**src/rtl/frame_rx_buf.sv**
```systemverilog
// Frame receive buffer: hunts for a SYNC byte, stores N = row_depth*column_depth
// pixels, verifies a modulo-2^D_BITS additive checksum, then drains the pixels
// downstream with a valid/ready handshake.
module frame_rx_buf #(
  parameter int unsigned       row_depth    = 7,
  parameter int unsigned       column_depth = 7,
  parameter int unsigned       D_BITS       = 8,
  parameter logic [D_BITS-1:0] SYNC         = 8'hA5,
  parameter int unsigned       TIMEOUT      = 100000
) (
  input  logic              i_clk,
  input  logic              reset,
  input  logic [D_BITS-1:0] i_data,
  input  logic              i_drdy,
  input  logic              i_rdy,
  output logic [D_BITS-1:0] o_data,
  output logic              o_dvalid,
  output logic              o_frame_ok,
  output logic              o_err,
  output logic              o_ovf,
  output logic              o_busy,
  output logic [31:0]       tot
);

  localparam int unsigned N  = row_depth * column_depth;
  localparam int unsigned IW = (N > 1) ? $clog2(N) : 1;
  localparam logic [IW-1:0] LastIdx = IW'(N - 1);

  typedef enum logic [1:0] {StIdle, StLoad, StChk, StDrain} state_e;

  state_e              state_q, state_d;
  logic [IW-1:0]       wr_idx_q, wr_idx_d;
  logic [IW-1:0]       rd_idx_q, rd_idx_d;
  logic [D_BITS-1:0]   sum_q, sum_d;
  logic [31:0]         cnt_q, cnt_d;
  logic [D_BITS-1:0]   data_q, data_d;
  logic                dvalid_q, dvalid_d;
  logic                ok_q, ok_d;
  logic                err_q, err_d;
  logic                ovf_q, ovf_d;
  logic                mem_we;
  logic [IW-1:0]       rd_next;
  logic [D_BITS-1:0]   mem_q [N];

  assign rd_next = rd_idx_q + 1'b1;

  // Next-state, datapath and flag-pulse decode for all four states.
  always_comb begin
    state_d  = state_q;
    wr_idx_d = wr_idx_q;
    rd_idx_d = rd_idx_q;
    sum_d    = sum_q;
    cnt_d    = cnt_q;
    data_d   = data_q;
    dvalid_d = dvalid_q;
    ok_d     = 1'b0;
    err_d    = 1'b0;
    ovf_d    = 1'b0;
    mem_we   = 1'b0;
    unique case (state_q)
      StIdle: begin
        if (i_drdy && i_data == SYNC) begin
          state_d  = StLoad;
          wr_idx_d = '0;
          sum_d    = '0;
          cnt_d    = '0;
        end
      end
      StLoad, StChk: begin
        if (i_drdy) begin
          cnt_d = '0;
          if (state_q == StLoad) begin
            // SYNC-valued bytes here are ordinary payload.
            mem_we = 1'b1;
            sum_d  = sum_q + i_data;
            if (wr_idx_q == LastIdx) state_d = StChk;
            else wr_idx_d = wr_idx_q + 1'b1;
          end else if (i_data == sum_q) begin
            state_d  = StDrain;
            ok_d     = 1'b1;
            rd_idx_d = '0;
          end else begin
            state_d = StIdle;
            err_d   = 1'b1;
          end
        end else begin
          cnt_d = cnt_q + 32'd1;
          if (cnt_d >= 32'(TIMEOUT)) begin
            state_d = StIdle;
            err_d   = 1'b1;
            cnt_d   = '0;
          end
        end
      end
      StDrain: begin
        ovf_d = i_drdy;
        if (!dvalid_q) begin
          // First drain cycle only presents pixel 0.
          dvalid_d = 1'b1;
          data_d   = mem_q[rd_idx_q];
        end else if (i_rdy) begin
          if (rd_idx_q == LastIdx) begin
            state_d  = StIdle;
            dvalid_d = 1'b0;
          end else begin
            rd_idx_d = rd_next;
            data_d   = mem_q[rd_next];
          end
        end
      end
      default: state_d = StIdle;
    endcase
  end

  // Control and output registers, asynchronously cleared.
  always_ff @(posedge i_clk or posedge reset) begin
    if (reset) begin
      state_q  <= StIdle;
      wr_idx_q <= '0;
      rd_idx_q <= '0;
      sum_q    <= '0;
      cnt_q    <= '0;
      data_q   <= '0;
      dvalid_q <= 1'b0;
      ok_q     <= 1'b0;
      err_q    <= 1'b0;
      ovf_q    <= 1'b0;
    end else begin
      state_q  <= state_d;
      wr_idx_q <= wr_idx_d;
      rd_idx_q <= rd_idx_d;
      sum_q    <= sum_d;
      cnt_q    <= cnt_d;
      data_q   <= data_d;
      dvalid_q <= dvalid_d;
      ok_q     <= ok_d;
      err_q    <= err_d;
      ovf_q    <= ovf_d;
    end
  end

  // Pixel storage; contents are don't-care after reset, so no reset term.
  always_ff @(posedge i_clk) begin
    if (mem_we) mem_q[wr_idx_q] <= i_data;
  end

  assign o_data     = data_q;
  assign o_dvalid   = dvalid_q;
  assign o_frame_ok = ok_q;
  assign o_err      = err_q;
  assign o_ovf      = ovf_q;
  assign o_busy     = (state_q != StIdle);
  assign tot        = 32'(N);

endmodule

```
**config.mk**
```make
export PLATFORM = ihp-sg13g2
export DESIGN_NAME = frame_rx_buf
export DESIGN_NICKNAME = d
export VERILOG_FILES = /design/src/rtl/frame_rx_buf.sv
export SDC_FILE = /design/constraint.sdc
export NUM_CORES = 1
export LEC_CHECK = 0
export ABC_AREA = 1
export BUFFER_PORTS_ARGS = -buffer_cell sg13g2_buf_1
export CAP_MARGIN = 20
export CORE_MARGIN = 22
export CORE_UTILIZATION = 55
export CTS_BUF_LIST = sg13g2_buf_4 sg13g2_buf_8 sg13g2_buf_16
export DETAILED_ROUTE_END_ITERATION = 8
export PLACE_DENSITY = 0.75
export SYNTH_ARGS = -nofsm -noshare
export SYNTH_HDL_FRONTEND = slang
export SYNTH_SLANG_ARGS = --single-unit
export TNS_END_PERCENT = 1
```
**constraint.sdc**
```tcl
create_clock -name i_clk -period 2.12 [get_ports i_clk]
set_input_delay 0.424 -clock i_clk [delete_from_list [all_inputs] [get_ports i_clk]]
set_output_delay 0.424 -clock i_clk [all_outputs]
set_load 0.1 [all_outputs]
```
==> results of run 1 <==
## metal layers
layer   share of wire  vias to the layer above
Metal1              -                    10700
Metal3           0.44                     1462
Metal4           0.10                       38
Metal2           0.46                    10400
Metal5         0.0046                        -
## placed cells by master (no fill, tap or decap), types with 6 or more instances in the layout
cell,netlist,final
nand2_1,576,576
dfrbpq_1,443,443
o21ai_1,442,442
tiehi,1,395
buf_1,306,367
a22oi_1,344,344
nand3_1,263,263
a21oi_1,65,65
inv_1,61,61
buf_16,2,57
buf_2,27,57
nor2_1,31,31
tielo,1,29
nor3_1,27,27
nand4_1,24,24
a21o_1,22,22
nand2b_1,17,17
a221oi_1,17,17
buf_8,3,15
xnor2_1,11,11
buf_4,0,10
and3_1,8,8
xor2_1,8,8
a21oi_2,6,6
nor4_1,6,6
## kinds of logic (layout without fill, tap and decap cells)
logic type	count (synthesis)	after routing	synth area share
other cells	2	424	0.000348
simple gates	973	973	0.188
xor+xnor	19	19	0.00660
compound gates	896	896	0.214
buf+inv	400	568	0.0713
flops	443	443	0.520
## cell usage after synthesis
cell type	instances	area share
nand3_1	263	0.057
buf_16	2	0.0022
nor2_1	31	0.0054
xor2_1	8	0.0028
nor2b_1	3	0.00065
and2_1	5	0.0011
a21oi_2	6	0.0021
a221oi_1	17	0.0059
a21oi_1	65	0.014
tiehi	1	0.00017
and3_1	8	0.0024
nor2_2	2	0.00052
buf_1	306	0.053
nand3b_1	2	0.00061
nor4_1	6	0.0016
o21ai_1	442	0.096
nand4_1	24	0.0063
nor3_2	2	0.00078
inv_1	61	0.0080
buf_2	27	0.0059
nor2b_2	2	0.00061
dfrbpq_1	443	0.52
tielo	1	0.00017
a21o_1	22	0.0067
nand2b_1	17	0.0037
inv_8	1	0.00043
nor3_1	27	0.0059
nand2_1	576	0.10
a22oi_1	344	0.089
nand2_2	5	0.0013
buf_8	3	0.0017
xnor2_1	11	0.0038
## final cells by class
| type | count | share of cell area |
|---|---|---|
| tie cells | 424 | 0.0635 |
| multi-input cells | 1888 | 0.352 |
| inverters | 62 | 0.00722 |
| flip-flops and latches | 443 | 0.448 |
| repair buffers | 440 | 0.0715 |
| clock buffers | 66 | 0.0577 |
## where the power goes
group / internal (mW) / switching (mW)
sequential: 12.9 / 0.648
clock: 4.19 / 2.40
combinational: 1.70 / 4.11
total: 18.8 / 7.16
## sequential cells by signal (all words and copies together), names as in the netlist, 2 cells and up
signal and flops:
sum_q 8, state_q 2, o_data 8, rd_idx_q 6
mem_q 392, cnt_q 17, wr_idx_q 6
## stage by stage
step                setup TNS (ns)  setup slack, ns  cell area [µm²]  hold WS [ns]
floorplan                        0            0.365            44800         0.266
global placement                 0            0.166            45700         0.275
detailed placement               0           0.0546            45700         0.282
CTS                              0           0.0360            48500         0.290
global route               -0.0173         -0.00728            48500         0.301
finish                           0            0.142            48500         0.291
## final timing paths
| kind | from | end | slack, ns | depth (start not counted) |
|---|---|---|---|---|
| worst max-delay path | rd_idx_q[1]$_DFFE_PP0P_ | o_data[4]$_DFFE_PP0P_ | 0.14 | 12 |
| worst min-delay path | mem_q[48][1]$_DFFE_PP_ | mem_q[48][1]$_DFFE_PP_ | 0.29 | 2 |
| worst max register to register | rd_idx_q[1]$_DFFE_PP0P_ | o_data[4]$_DFFE_PP0P_ | 0.14 | 12 |
| worst min register to register | mem_q[48][1]$_DFFE_PP_ | mem_q[48][1]$_DFFE_PP_ | 0.29 | 2 |
| max in group asynchronous | reset | cnt_q[12]$_DFFE_PP0P_ | 1.23 | 4 |
| min in group asynchronous | reset | wr_idx_q[5]$_DFFE_PP0P_ | 0.48 | 2 |
## what timing repair did
| item | in CTS | in global routing |
|---|---|---|
| resized for setup | 0 | 2 |
| setup buffers | 0 | 2 |
| setup endpoints to repair | 0 | 19 |
## worst register-to-register path, delay by kind of cell (launching register included)
| kind | cells | stage delay, ns |
|---|---|---|
| flops | 1 | 0.21 |
| compound gates | 2 | 0.17 |
| buf+inv | 4 | 0.73 |
| simple gates | 6 | 0.73 |
==> qor.yml, run 1 <==
grt:
  use_metal2: 0.297
  overflow: 0
  grt_pass1_vias: 21400
  groute.usage.overall: 0.125
  grt_max_degree: 9
  top_usage_layer: "Metal2"
  antenna_found_initial: 0
  grtUsagemetal4: 0.0177
  metal3_usage: 0.195
  grt_pass1_wl_um: 151000
timing:
  worstMarginPinSlew_ns: 0.621
  fmax_mhz: 506
  skew_ns: 0.0213
  drv_fanout: 0
  period_needed_ns: 1.98
  timing.final.max_slew_violations: 0
  finalCritPeriodShare: 0.933
  relSlewSlack: 0.752
  setup_viol: 0
  hold_violations: 0
clock_network:
  clock_sinks: 443
  cts_buffers: 65
  clock_latency_ns: 0.36
  cts_tree: "done"
  hold_buffers: 0
  root_buffer: "buf_8"
  clkTransAtPathRegs_ns: 0.03
  htree_levels: 3
  clk_path_buf_depth: 3
final_layout:
  fillers: 3791
  seqCellArea_um2: 21700
  utilization: 0.647
  fin_cells: 3323
  nets: 3336
  drive_gt1_frac: 0.0472
  antenna_cells: 0
  area_growth_pct: 16.0
  multiInputGateArea_um2: 17100
critical_path:
  crit_fanout: 8
  start_kind: "register"
  max_stage_delay_ns: 0.24
  path_delay_family: "simple AND/OR/NAND/NOR gates"
  cp_slowest_cell: "buf_1"
  crit_buf_inv: 4
  path_class: "register to register"
  required_ns: 2.35
  crit_chain: "inv_1, nor2_1, buf_1, buf_1, buf_1, a22oi_1, nand3_1, nand3_1, nand3_1, nand3_1, and3_1, o21ai_1"
  endpoint_kind: "register"
  cp.arrival_ns: 2.21
  cp_common_cell: "nand3_1"
logic_synthesis:
  syn_area_um2: 41800
  syn_inst: 2733
  synth.distinct_cells: 32
  synth_warnings: 1
  syn_area_per_cell_um2: 15.3
  ys_seq_elements: 443
  synth_sequential_area_ratio: 0.520
route:
  routed_wl_um: 100000
  wl_metal2_um: 46100
  antenna_left: 0
  num_vias: 22600
  routed-wl-metal3_um: 43700
  drc: 0
  drtPass1Iterations: 5
  wl_per_cell_um: 30.2
  wl_metal4_um: 10100
  drtIter0Drc: 2077
  viasPerCell: 6.80
place:
  dp_hpwl_um: 77300
  placed_cells: 3255
  numPortBuffers: 24
  routabilityCongestion: 0.572
floorplanning:
  taps: 0
  die-width_um: 320
  io_pins: 57
  fp.dieH_um: 320
  start_util: 0.557
  core-area_um2: 75000
  dieArea_um2: 102000
  rows: 72
power:
  total_leakage_power_nw: 1900
  peakVddDrop_uv: 15800
  power.density_nw_per_um2: 535
  power_mw: 25.9
job:
  maxCapViolations: 0
outcome:
  outcome: "finished, final reports clean"
hold_path:
  min_path_type: "register to register"
No activity file was read; power rests on OpenSTA's default activity.
==> inputs of run 2 (changes only) <==
--- a/config.mk
+++ b/config.mk
@@ -8,11 +8,14 @@
 export ABC_AREA = 1
 export BUFFER_PORTS_ARGS = -buffer_cell sg13g2_buf_1
 export CAP_MARGIN = 20
+export CELL_PAD_IN_SITES_DETAIL_PLACEMENT = 0
+export CELL_PAD_IN_SITES_GLOBAL_PLACEMENT = 1
 export CORE_MARGIN = 22
-export CORE_UTILIZATION = 55
+export CORE_UTILIZATION = 50
 export CTS_BUF_LIST = sg13g2_buf_4 sg13g2_buf_8 sg13g2_buf_16
+export CTS_CLUSTER_SIZE = 7
 export DETAILED_ROUTE_END_ITERATION = 8
-export PLACE_DENSITY = 0.75
+export PLACE_DENSITY = 0.84
 export SYNTH_ARGS = -nofsm -noshare
 export SYNTH_HDL_FRONTEND = slang
 export SYNTH_SLANG_ARGS = --single-unit
==> run 2 against run 1 <==
The run now ends with max-fanout violations unresolved. Maximum frequency is 0.96% lower. Core utilization is 5.0 points lower. Combinational power is 0.7% higher. Non-clock buffer count grew 2. Critical endpoint is now o_data[3]$_DFFE_PP0P_. Register-to-register slack worse by 0.02 ns. Final cell count increased by 0.54%. Setup slack worse by 0.019 ns. Flip-flop and latch count unchanged. Die area increased by 8.6%.
==> qor.yml, run 2 (synthesized netlist as in run 1, its figures left out) <==
route:
  wl_metal2_um: 48900
  viasPerCell: 6.68
  routed_wl_um: 102000
  num_vias: 22300
  drtIter0Drc: 1751
  wl_per_cell_um: 30.7
  routed-wl-metal3_um: 45300
  drc: 0
  antenna_left: 0
  wl_metal4_um: 7640
  drtPass1Iterations: 5
critical_path:
  path_delay_family: "simple AND/OR/NAND/NOR gates"
  start_kind: "register"
  cp.arrival_ns: 2.18
  cp_slowest_cell: "dfrbpq_1"
  cp_common_cell: "nand3_1"
  max_stage_delay_ns: 0.28
  crit_chain: "inv_1, nor3_1, nor2_1, inv_1, buf_2, nand3_1, nand3_1, nand3_1, and3_1, o21ai_1"
  endpoint_kind: "register"
  crit_buf_inv: 3
  reg2regPathDepth: 10
  cp.depth: 10
  regToRegSetupSlack_ns: 0.12
  required_ns: 2.30
  crit_fanout: 8
  rr_startpoint: "rd_idx_q[3]$_DFFE_PP0P_"
  r2r_end: "o_data[3]$_DFFE_PP0P_"
  path_class: "register to register"
timing:
  hold_violations: 0
  timing.final.max_slew_violations: 0
  finalCritPeriodShare: 0.942
  grt_setup_unrepaired: "true"
  fmax_mhz: 501
  skew_ns: 0.00721
  drv_fanout: 1
  setup_ws_ns: 0.123
  period_needed_ns: 2.00
  worstMarginPinSlew_ns: 0.530
  setup_viol: 0
  relSlewSlack: 0.789
grt:
  grt_pass1_wl_um: 153000
  use_metal2: 0.284
  groute.usage.overall: 0.118
  grt_max_degree: 17
  top_usage_layer: "Metal2"
  grt_pass1_vias: 21300
  grtUsagemetal4: 0.00934
  metal3_usage: 0.187
  antenna_found_initial: 0
  overflow: 0
outcome:
  violations: "max-fanout violations"
  outcome: "finished with violations"
clock_network:
  cts_buffers: 81
  cts_tree: "done"
  htree_levels: 4
  hold_buffers: 0
  clk_path_buf_depth: 3
  clock_sinks: 443
  root_buffer: "buf_16"
  clock_latency_ns: 0.32
  clkTransAtPathRegs_ns: 0.02
final_layout:
  largest_reg_flops: 392
  antenna_cells: 0
  drive_gt1_frac: 0.0539
  final_area_um2: 49500
  regMostFlops: "mem_q"
  area_growth_pct: 18.4
  utilization: 0.596
  final_cell_mix: "nand2_1 (576), o21ai_1 (442), dfrbpq_1 (442)"
  mostFrequentLayoutCell: "nand2_1"
  largestRegisters: "mem_q x392, cnt_q x17"
  nets: 3354
floorplanning:
  fp.dieH_um: 333
  io_pins: 57
  rows: 76
  taps: 0
  core-area_um2: 83000
  dieArea_um2: 111000
  start_util: 0.503
  die-width_um: 333
power:
  power.density_nw_per_um2: 561
  peakVddDrop_uv: 31600
  total_leakage_power_nw: 2350
hold_path:
  min_to: "mem_q[48][7]$_DFFE_PP_"
  worstHoldPathCells: 2
  min_path_type: "register to register"
  hp-start: "mem_q[48][7]$_DFFE_PP_"
place:
  numPortBuffers: 24
  dp_hpwl_um: 78600
  dp_slack_ns: -0.0111
  routabilityCongestion: 0.527
  place_area_um2: 45700
job:
  maxCapViolations: 0
run 2: layout make-up:
| type | instances | area (µm²) |
|---|---|---|
| flip-flops and latches | 443 | 21700 |
| repair buffers | 442 | 3540 |
| fillers | 4400 | 33500 |
| multi-input cells | 1888 | 17100 |
| tie cells | 424 | 3080 |
| inverters | 62 | 352 |
| clock buffers | 82 | 3720 |
run 2: routing by layer:
metal,vias to the layer above,share of wire
Metal5,-,0.0057
Metal4,34,0.075
Metal3,1123,0.44
Metal1,10800,-
Metal2,10400,0.48
run 2: timing repair:
item                       in CTS  in global routing
resized for setup               0                  6
setup buffers                   1                  5
pin swaps                       1                  3
setup endpoints to repair       6                 20
cloned                          0                  0
run 2: through the flow:
| step | setup TNS [ns] | std cells | hold slack, ns | power (mW) |
|---|---|---|---|---|
| final | 0 | 3341 | 0.289 | 27.7 |
| after global routing | -0.0400 | 3341 | 0.309 | 28.7 |
| after floorplan | 0 | 3155 | 0.266 | 17.2 |
| after CTS | 0 | 3336 | 0.288 | 27.6 |
| after detailed placement | -0.0229 | 3253 | 0.280 | 19.3 |
| after global placement | 0 | 3253 | 0.277 | 19.1 |
run 2: power by group:
group          internal (mW)  switching [mW]
sequential              12.9           0.656
clock                   5.61            2.70
combinational           1.72            4.13
total                   20.2            7.49
run 2: worst reg2reg max path, stage by stage, from the launching register on:
cell and delay (ns):
dfrbpq_1 0.28, inv_1 0.09, nor3_1 0.22, nor2_1 0.14, inv_1 0.25, buf_2 0.22
nand3_1 0.22, nand3_1 0.10, nand3_1 0.13, and3_1 0.12, o21ai_1 0.10
run 2: how the worst max path moves through the flow:
stage	from	to	slack (ns)
final	rd_idx_q[3]$_DFFE_PP0P_	o_data[3]$_DFFE_PP0P_	0.12
after global routing	cnt_q[1]$_DFFE_PP0P_	state_q[1]$_DFFE_PP0P_	-0.02
after CTS	cnt_q[0]$_DFFE_PP0P_	state_q[0]$_DFFE_PP0P_	0.04
after detailed placement	cnt_q[0]$_DFFE_PP0P_	state_q[0]$_DFFE_PP0P_	-0.01
after global placement	cnt_q[0]$_DFFE_PP0P_	state_q[1]$_DFFE_PP0P_	0.08
after floorplan	cnt_q[0]$_DFFE_PP0P_	cnt_q[5]$_DFFE_PP0P_	0.36
